File: src/rtl/seq_det_pkg.sv
// Shared definitions for the serial 1011 pattern detector: state encodings
// and the pattern constant itself.
package seq_det_pkg;

  // Each state names the longest prefix of the pattern seen so far.
  typedef enum logic [2:0] {
    S_IDLE = 3'd0,
    S_1    = 3'd1,
    S_10   = 3'd2,
    S_101  = 3'd3,
    S_1011 = 3'd4
  } state_t;

  // Pattern, MSB received first.
  localparam logic [3:0] PATTERN = 4'b1011;

endpackage

File: src/rtl/sat_counter.sv
// Saturating up-counter with synchronous clear. Clear wins over increment,
// and the count sticks at all-ones instead of wrapping.
module sat_counter
  import seq_det_pkg::*;
#(
  parameter int CNT_W = 8
) (
  input  logic             clk,
  input  logic             rst_n,
  input  logic             inc,
  input  logic             clr,
  output logic [CNT_W-1:0] count
);

  logic [CNT_W-1:0] count_q;
  logic [CNT_W-1:0] count_d;

  // Next count: clear first, then a saturating increment.
  always_comb begin
    count_d = count_q;
    if (clr) begin
      count_d = '0;
    end else if (inc && (count_q != {CNT_W{1'b1}})) begin
      count_d = count_q + CNT_W'(1);
    end
  end

  // Count register with synchronous active-low reset.
  always_ff @(posedge clk) begin
    if (!rst_n) begin
      count_q <= '0;
    end else begin
      count_q <= count_d;
    end
  end

  assign count = count_q;

endmodule

File: src/rtl/seq_detector_1011.sv
// Serial detector for the bit pattern 1011 (first bit received first).
// Emits a registered one-cycle match pulse and keeps a saturating count of
// matches. OVERLAP selects whether the tail of a match may start the next.
//
// Input qualifier: din is consumed only on a rising edge where din_valid is
// high; there is no backpressure, so every valid bit is taken on that edge.
// With din_valid low the FSM holds and din is ignored entirely.
module seq_detector_1011
  import seq_det_pkg::*;
#(
  parameter int OVERLAP = 1,
  parameter int CNT_W   = 8
) (
  input  logic             clk,
  input  logic             rst_n,
  input  logic             din,
  input  logic             din_valid,
  input  logic             clr_count,
  output logic             match,
  output logic [CNT_W-1:0] match_count,
  output logic [2:0]       state_out
);

  state_t state_q;
  state_t state_d;
  logic   match_q;
  logic   hit_d;

  // Next-state and match-completion logic; unused encodings fall back to idle
  // on the next edge whether or not a valid bit is present.
  always_comb begin
    state_d = state_q;
    hit_d   = 1'b0;
    case (state_q)
      S_IDLE: if (din_valid) state_d = din ? S_1 : S_IDLE;
      S_1:    if (din_valid) state_d = din ? S_1 : S_10;
      S_10:   if (din_valid) state_d = din ? S_101 : S_IDLE;
      S_101: begin
        if (din_valid) begin
          state_d = din ? S_1011 : S_10;
          hit_d   = (din == PATTERN[0]);
        end
      end
      S_1011: begin
        if (din_valid) begin
          if (din) begin
            state_d = S_1;
          end else begin
            state_d = (OVERLAP != 0) ? S_10 : S_IDLE;
          end
        end
      end
      default: state_d = S_IDLE;
    endcase
  end

  // State and match pulse registers; the pulse is a single cycle because
  // hit_d needs a fresh valid bit taking S_101 to S_1011.
  always_ff @(posedge clk) begin
    if (!rst_n) begin
      state_q <= S_IDLE;
      match_q <= 1'b0;
    end else begin
      state_q <= state_d;
      match_q <= hit_d;
    end
  end

  sat_counter #(
    .CNT_W (CNT_W)
  ) u_match_counter (
    .clk   (clk),
    .rst_n (rst_n),
    .inc   (hit_d),
    .clr   (clr_count),
    .count (match_count)
  );

  assign match     = match_q;
  assign state_out = state_q;

endmodule

File: config.mk
export PLATFORM = ihp-sg13g2
export DESIGN_NAME = seq_detector_1011
export DESIGN_NICKNAME = d
export VERILOG_FILES = /design/src/rtl/seq_det_pkg.sv /design/src/rtl/sat_counter.sv /design/src/rtl/seq_detector_1011.sv
export SDC_FILE = /design/constraint.sdc
export NUM_CORES = 1
export LEC_CHECK = 0
export ABC_AREA = 1
export BUFFER_PORTS_ARGS = -buffer_cell sg13g2_buf_2
export CORE_AREA = 20 20 83 86
export DETAILED_ROUTE_END_ITERATION = 16
export DIE_AREA = 0 0 103 106
export HOLD_SLACK_MARGIN = 0.05
export PLACE_DENSITY_LB_ADDON = 0.3
export REMOVE_ABC_BUFFERS = 1
export SYNTH_ARGS = -nofsm -noshare
export SYNTH_HDL_FRONTEND = slang
export SYNTH_SLANG_ARGS = --single-unit
File: constraint.sdc
create_clock -name clk -period 1.6 [get_ports clk]
set_input_delay 0.08 -clock clk [delete_from_list [all_inputs] [get_ports clk]]
set_output_delay 0.08 -clock clk [all_outputs]
set_load 0.05 [all_outputs]
==> flow_summary.toml, run 1 <==
[status]
run_status = "finished clean"

[cells_and_area]
final_net_count = 119
post_layout_nonfiller_instances = 112
layout.cells.most_common = "sg13g2_buf_2"
antenna_diode_instance_count = 0
layout.core_utilization = 0.383
filler_cell_count = 250
post_route_cells_drive_above_1_share = 0.214
post-route-cell-area_sq_um = 1450
most_used_cells_in_the_layout_excluding_fill_and_tap_cells = "sg13g2_buf_2 (19), sg13g2_nand3_1 (13), sg13g2_dfrbpq_1 (12), sg13g2_tiehi (12), sg13g2_nand2_1 (11)"
area_growth_pct = 21.1

[route]
totalWireLength_um = 1970
dr.first_iter.drc_count = 23
vias = 568
metal2_length_um = 1010
metal4RoutedLength_um = 29
routed_wire_length_per_instance_um = 17.5
drc = 0
postRouteAntennaNets = 0
detailroute.wirelength.metal3_um = 929
viasPerCell = 5.07
detail_route.first_pass.iterations = 4

[place]
port-buffer-count = 16
preCtsSetupSlack_ps = 410
placedInstanceArea_sq_um = 1420
routabilityCongestion = 0.494
hpwl_dp_um = 1590
place.detailed.instances = 109

[logic_synthesis]
mappedNetlistArea_sq_um = 1190
post_synth_num_cell_types = 18
syn-instance-count = 82
share_of_yosys_cell_area_claimed_by_the_top_area_cell_type = 0.492
synth-seq-cells = 12
yosysWarningCount = 1
synthTopCellsByArea = "sg13g2_dfrbpq_1 (49%), sg13g2_nand3_1 (9.9%), sg13g2_a21oi_1 (6.8%)"
synth.yosys.seq_area_share = 0.492
synth_area_leader_cell = "sg13g2_dfrbpq_1"
synthesis.area_per_instance_sq_um = 14.6

[pwr]
internal_power_mw = 0.448
switching_share = 0.143
design_power_total_mw = 0.523
comb_power_share = 0.039
netSwitchingPower_mw = 0.0750
power_frac_seq = 0.775
ir_drop_uv = 1630
power_leakage_nw = 148
power.density_cell_area_nw_per_um2 = 362
clock_power_share = 0.185

[worst_setup_path]
cp_data_required_time_ps = 1650
worstPathArrival_ps = 1250
critPathKind = "reg2reg"
critical_path.max_fanout = 6
critical_path.startpoint = "u_match_counter.count[0]$_SDFFE_PP0P_"
critical_path.endpoint_type = "register"
cp-start-kind = "register"
reg2reg_from = "u_match_counter.count[0]$_SDFFE_PP0P_"

[cts]
clk_latency_ps = 170
cts_post_setup_buffers_inserted = 0
numCtsBuffers = 3
cts_repair_resize_count = 0
cts_buffer_depth = 2
postCtsHoldBufs = 0
clock_tree.htree_level_count = 1
numClockSinks = 12
clock_tree_from_tritoncts = "done"
path_clk_slew_ps = 70
cts_root_buffer = "sg13g2_buf_2"

[timing]
clock_skew_ps = 0.598
max_clock_freq_mhz = 834
hold_violations = 0
setup-tns-final_ps = 0
unrepaired_setup_endpoints_after_global_routing = "false"
drv_fanout = 0
final.period_utilization = 0.750
timing.final.max_slew_violations = 0
timing.final.crit_period_ps = 1200
worst_hold_slack_ps = 108
tightestPinTransition_ps = 278
postLayoutSetupSlackWorst_ps = 400
setup_viol_count_final = 0
slew_headroom = 0.889

[grt]
grt_pass1_wl_um = 3150
grt_start_max_net_pins = 9
grt.overflow.total = 0
first_global_vias = 555
grt.total_usage = 0.0271
grt_antenna_before_repair = 0

[floorplanning]
die_height_um = 106
core_area_sq_um = 3770
top_level_ports = 17
floorplan_die_width_um = 103
rows = 16
tap-cell-count = 0
die_area_sq_um = 10900
initial_utilization = 0.316

[job]
number_of_max_capacitance_violations_reported = 0

[min_path]
worstHoldStart = "clr_count"
worst_hold_path_type = "in2reg"
layer usage:
metal	part of all wire	up-vias	global-route usage
Metal5	0	-	0
Metal4	0.015	0	0
Metal3	0.47	6	0.0444
Metal2	0.51	234	0.0671
Metal1	-	328	-
final timing paths:
kind,cells past startpoint,slack (ps),to
max,6,400,u_match_counter.count[0]$_SDFFE_PP0P_
min,4,110,u_match_counter.count[1]$_SDFFE_PP0P_
max reg2reg,6,400,u_match_counter.count[0]$_SDFFE_PP0P_
min reg2reg,2,340,u_match_counter.count[4]$_SDFFE_PP0P_
flip-flops by register name (all words and copies together), names as in the netlist:
register and count:
u_match_counter.count 8, state_out 3, match 1
critical path, stage by stage (launching register included):
cell and delay (ps):
sg13g2_dfrbpq_1 250, sg13g2_nand3_1 170, sg13g2_nor3_2 170, sg13g2_nand4_1 280, sg13g2_nand3_1 100, sg13g2_nand2_1 60
sg13g2_nor2_1 50
cell families (layout without fill, tap and decap cells):
kind of cell           Yosys count  count (layout)  synth area share
AND/OR/NAND/NOR                 41              41             0.298
flip-flops                      12              12             0.492
XOR/XNOR                         5               5            0.0608
other                            1              12           0.00608
buffers and inverters           11              30            0.0517
AO/OA/AOI/OAI                   12              12            0.0912
power by group through the flow:
stage / combinational [mW] / sequential, mW / clock, mW
floorplan: 0.00972 / 0.417 / 0
global placement: 0.0204 / 0.414 / 0
detailed placement: 0.0204 / 0.414 / 0
CTS: 0.0204 / 0.405 / 0.103
global route: 0.0232 / 0.404 / 0.112
finish: 0.0206 / 0.406 / 0.0969
synthesized netlist by cell type, drive strengths merged:
master and number:
a21oi 9, dfrbpq 12, inv 11, nand2 13, nand2b 1, nand3 13
nand4 2, nor2 9, nor2b 1, nor3 1, nor4 1, o21ai 3
tiehi 1, xnor2 4, xor2 1
final cells by class:
cell class                      count  area (sq um)  area share
Sequential cell                    12           588       0.407
Timing Repair Buffer               16           145       0.100
Inverter                           11          61.7      0.0427
Clock buffer                        3          27.2      0.0188
Multi-Input combinational cell     58           537       0.371
Tie cell                           12          87.1      0.0602
(Power assumes the default switching activity.)
==> run 2: changes to the inputs <==
- clock period: 1.6 -> 1.1 ns (I/O delays scaled with it)
==> flow_summary.toml, run 2 (synthesized netlist as in run 1, its figures left out) <==
[timing]
tightestPinTransition_ps = 141
final.period_utilization = 0.923
setup-tns-final_ps = 0
worst_hold_slack_ps = 84.1
drv_fanout = 0
timing.final.max_slew_violations = 0
postLayoutSetupSlackWorst_ps = 84.8
timing.final.crit_period_ps = 1020
hold_violations = 0
slew_headroom = 0.944
clock_skew_ps = 5.28
max_clock_freq_mhz = 985
unrepaired_setup_endpoints_after_global_routing = "false"
setup_viol_count_final = 0

[route]
vias = 627
dr.first_iter.drc_count = 30
detail_route.first_pass.iterations = 4
routed_wire_length_per_instance_um = 18.4
drc = 0
viasPerCell = 5.31
postRouteAntennaNets = 0
totalWireLength_um = 2170

[floorplanning]
rows = 16
top_level_ports = 17
initial_utilization = 0.316
die_height_um = 106
core_area_sq_um = 3770
tap-cell-count = 0
floorplan_die_width_um = 103
die_area_sq_um = 10900

[grt]
first_global_vias = 621
grt.overflow.total = 0
grt_antenna_before_repair = 0
grt_start_max_net_pins = 9
grt_pass1_wl_um = 3440
grt.total_usage = 0.0283

[worst_setup_path]
critPathKind = "reg2reg"
cpPeakStageDelay_ps = 210
cp_data_required_time_ps = 1160
cp-start-kind = "register"
crit_chain = "nand3_1 -> nor3_2 -> nand3_1 -> nand2_2 -> nand2_1 -> nand2_1 -> nor2b_1"
cp_max_delay_cell = "sg13g2_dfrbpq_1"
worstPathArrival_ps = 1070
crit_buf_inv = 0
critical_path.top_delay_family = "simple AND/OR/NAND/NOR gates"
critical_path.endpoint_type = "register"
critical_path.max_fanout = 7

[place]
placedInstanceArea_sq_um = 1460
port-buffer-count = 16
hpwl_dp_um = 1720
place.detailed.instances = 114
preCtsSetupSlack_ps = 26.6
routabilityCongestion = 0.494

[cells_and_area]
layout.core_utilization = 0.398
post-route-cell-area_sq_um = 1500
final_net_count = 125
filler_cell_count = 253
layout.cells.most_common = "sg13g2_buf_2"
post_route_cells_drive_above_1_share = 0.229
antenna_diode_instance_count = 0
largest_reg_flops = 8
area_growth_pct = 25.7
most_used_cells_in_the_layout_excluding_fill_and_tap_cells = "sg13g2_buf_2 (20), sg13g2_nand3_1 (13), sg13g2_tiehi (12)"
post_layout_nonfiller_instances = 118

[pwr]
ir_drop_uv = 2990
power_frac_seq = 0.771
power_leakage_nw = 144
power.density_cell_area_nw_per_um2 = 510
comb_power_share = 0.040
switching_share = 0.148
internal_power_mw = 0.652
design_power_total_mw = 0.765
netSwitchingPower_mw = 0.113
clock_power_share = 0.189

[min_path]
worst_hold_path_type = "in2reg"

[cts]
clock_tree_from_tritoncts = "done"
numCtsBuffers = 3
postCtsHoldBufs = 0
path_clk_slew_ps = 70
clock_tree.htree_level_count = 1
cts_root_buffer = "sg13g2_buf_2"
cts_buffer_depth = 2
clk_latency_ps = 170
numClockSinks = 12

[job]
number_of_max_capacitance_violations_reported = 0

[status]
run_status = "finished clean"
==> run 2: changes by cell type in the layout (fill, tap and decap cells not counted) <==
cell             previous run  this run
sg13g2_nand2_1             11        10
sg13g2_dfrbpq_1            12        11
sg13g2_inv_4                0         1
sg13g2_buf_2               19        20
sg13g2_dfrbpq_2             0         1
sg13g2_nand2_2              2         3
sg13g2_inv_2                1         0
sg13g2_buf_1                0         5
==> run 2: layout make-up <==
| class | count | area [sq um] | area share |
|---|---|---|---|
| clock buffers | 3 | 27.2 | 0.0181 |
| repair buffers | 22 | 191 | 0.127 |
| multi-input cells | 58 | 541 | 0.360 |
| tie cells | 12 | 87.1 | 0.0580 |
| inverters | 11 | 65.3 | 0.0435 |
| flip-flops and latches | 12 | 590 | 0.393 |
==> run 2: worst paths after layout <==
path                                                end                             startpoint  cells past startpoint  slack [ps]
setup / recovery  u_match_counter.count[1]$_SDFFE_PP0P_  u_match_counter.count[0]$_SDFFE_PP0P_                      7          80
hold / removal                state_out[0]$_SDFFE_PN0P_                                    din                      3          80
setup reg to reg  u_match_counter.count[1]$_SDFFE_PP0P_  u_match_counter.count[0]$_SDFFE_PP0P_                      7          80
hold reg to reg   u_match_counter.count[4]$_SDFFE_PP0P_  u_match_counter.count[4]$_SDFFE_PP0P_                      2         330
==> run 2: worst register-to-register path: stages (launching register included) <==
cell and delay [ps]:
sg13g2_dfrbpq_1 210, sg13g2_nand3_1 120, sg13g2_nor3_2 140, sg13g2_nand3_1 120, sg13g2_nand2_2 100, sg13g2_nand2_1 80, sg13g2_nand2_1 40, sg13g2_nor2b_1 90
==> run 2: layer usage <==
| layer | up-vias | GRT usage | wire (um) |
|---|---|---|---|
| Metal1 | 339 | - | - |
| Metal4 | 0 | 0 | 87 |
| Metal5 | - | 0 | 0 |
| Metal3 | 19 | 0.0467 | 982 |
| Metal2 | 269 | 0.0699 | 1100 |
==> run 2: power groups by stage <==
| stage | combinational [mW] | clock (mW) | sequential [mW] |
|---|---|---|---|
| finish | 0.0306 | 0.144 | 0.590 |
| global route | 0.0343 | 0.166 | 0.588 |
| global placement | 0.0296 | 0 | 0.602 |
| floorplan | 0.0141 | 0 | 0.606 |
| detailed placement | 0.0297 | 0 | 0.602 |
| CTS | 0.0298 | 0.154 | 0.588 |
==> run 2: what timing repair did <==
| item | CTS | global route |
|---|---|---|
| setup buffers | 0 | 1 |
| resized for setup | 0 | 3 |
| setup endpoints to repair | 0 | 6 |
==> run 3: changes to the inputs <==
- CELL_PAD_IN_SITES_DETAIL_PLACEMENT: not set -> 1
- CELL_PAD_IN_SITES_GLOBAL_PLACEMENT: not set -> 2
- CORE_AREA: 20 20 83 86 -> not set
- CORE_MARGIN: not set -> 20
- CORE_UTILIZATION: not set -> 29
- DIE_AREA: 0 0 103 106 -> not set
==> flow_summary.toml, run 3 (synthesized netlist as in run 1, its figures left out) <==
[route]
routed_wire_length_per_instance_um = 20.8
metal2_length_um = 1550
postRouteAntennaNets = 0
dr.first_iter.drc_count = 31
detailroute.wirelength.metal3_um = 1110
drc = 0
totalWireLength_um = 2670
vias = 649
detail_route.first_pass.iterations = 2
metal4RoutedLength_um = 10
viasPerCell = 5.07

[pwr]
power.density_cell_area_nw_per_um2 = 483
power_leakage_nw = 132
design_power_total_mw = 0.765
ir_drop_uv = 2720

[grt]
grt_start_max_net_pins = 9
grt_pass1_wl_um = 4060
first_global_vias = 681
grt.overflow.total = 0
grt_antenna_before_repair = 0
grt.total_usage = 0.0338

[cells_and_area]
filler_cell_count = 300
final_net_count = 135
layout.cells.most_common = "sg13g2_buf_2"
antenna_diode_instance_count = 0
post_route_cells_drive_above_1_share = 0.234
most_used_cells_in_the_layout_excluding_fill_and_tap_cells = "sg13g2_buf_2 (21), sg13g2_nand3_1 (13), sg13g2_buf_1 (13)"
layout.core_utilization = 0.410
post_layout_nonfiller_instances = 128
largest_reg_flops = 8
area_growth_pct = 32.7

[floorplanning]
die_height_um = 104
tap-cell-count = 0
die_area_sq_um = 10800
initial_utilization = 0.309
rows = 16
top_level_ports = 17
core_area_sq_um = 3860
floorplan_die_width_um = 104

[timing]
timing.final.crit_period_ps = 1050
final.period_utilization = 0.959
max_clock_freq_mhz = 948
clock_skew_ps = 0.845
setup-tns-final_ps = 0
timing.final.max_slew_violations = 0
slew_headroom = 0.940
drv_fanout = 0
tightestPinTransition_ps = 150
unrepaired_setup_endpoints_after_global_routing = "true"
hold_violations = 0
setup_viol_count_final = 0

[cts]
numCtsBuffers = 3
numClockSinks = 12
path_clk_slew_ps = 70
clk_latency_ps = 170
cts_root_buffer = "sg13g2_buf_2"
clock_tree.htree_level_count = 1
cts_buffer_depth = 2
clock_tree_from_tritoncts = "done"

[worst_setup_path]
timing.critical_path.mode_cell = "sg13g2_nand3_1"
cpPeakStageDelay_ps = 200
minimum_setup_slack_among_reg_to_reg_paths_ps = 50
critical_path.endpoint_type = "register"
critical_path.top_delay_family = "simple AND/OR/NAND/NOR gates"
worstPathArrival_ps = 1100
crit_chain = "nand3_1 -> nor3_2 -> nand3_1 -> nand2_2 -> buf_2 -> nand3_1 -> a21oi_1"
critPathKind = "reg2reg"
cp-start-kind = "register"
cp_max_delay_cell = "sg13g2_dfrbpq_1"
crit_buf_inv = 1
critical_path.max_fanout = 4
cp_data_required_time_ps = 1150

[place]
routabilityCongestion = 0.484
port-buffer-count = 16
hpwl_dp_um = 1970
place.detailed.instances = 115

[min_path]
worst_hold_path_type = "in2reg"

[status]
run_status = "finished clean"

[job]
number_of_max_capacitance_violations_reported = 0
-- run 3: cell count changes in the layout (fill, tap and decap cells not counted), sizes merged --
| cell | change |
|---|---|
| buf | +10 |
-- run 3: path summary, 6_finish.rpt --
| path | cells after the start | from | to |
|---|---|---|---|
| min | 3 | din | state_out[0]$_SDFFE_PN0P_ |
| min reg2reg | 2 | u_match_counter.count[4]$_SDFFE_PP0P_ | u_match_counter.count[4]$_SDFFE_PP0P_ |
| max | 7 | u_match_counter.count[2]$_SDFFE_PP0P_ | u_match_counter.count[3]$_SDFFE_PP0P_ |
| max reg2reg | 7 | u_match_counter.count[2]$_SDFFE_PP0P_ | u_match_counter.count[3]$_SDFFE_PP0P_ |
-- run 3: power breakdown --
part	switching (mW)	total (mW)	internal [mW]
clock network	0.0878	0.143	0.0547
logic	0.0227	0.0320	0.00936
registers	0.00221	0.591	0.588
-- run 3: routing by layer --
layer | track usage | part of all wire
Metal2 | 0.0911 | 0.58
Metal3 | 0.0498 | 0.42
Metal4 | 0 | 0.0037
Metal5 | 0 | 0
-- run 3: stage by stage --
| stage | setup slack [ps] | cell area (sq um) | hold WS (ps) |
|---|---|---|---|
| detailed placement | 22.9 | 1460 | 270 |
| global route | -48.4 | 1580 | 83.6 |
| finish | 45.5 | 1580 | 87.8 |
| global placement | 34.8 | 1460 | 269 |
| floorplan | -93.5 | 1270 | 169 |
| CTS | 10.9 | 1520 | 81.4 |
-- run 3: worst register-to-register path: stages (launching register included) --
cell             delay [ps]
sg13g2_dfrbpq_1         200
sg13g2_nand3_1          120
sg13g2_nor3_2           170
sg13g2_nand3_1          120
sg13g2_nand2_2           70
sg13g2_buf_2            100
sg13g2_nand3_1           80
sg13g2_a21oi_1           80
-- run 3: layout make-up --
cell class,instances,area (sq um),area share
Tie cell,12,87.1,0.0550
Multi-Input combinational cell,58,541,0.341
Timing Repair Buffer,32,272,0.172
Clock buffer,3,27.2,0.0172
Inverter,11,65.3,0.0412
Sequential cell,12,591,0.373
-- run 3: what timing repair did --
| action | CTS | global route |
|---|---|---|
| endpoints found under the setup margin | 2 | 7 |
| pin swaps | 2 | 4 |
| setup buffers | 3 | 7 |
| hold buffers | 0 | 0 |
| gates resized for setup | 1 | 3 |
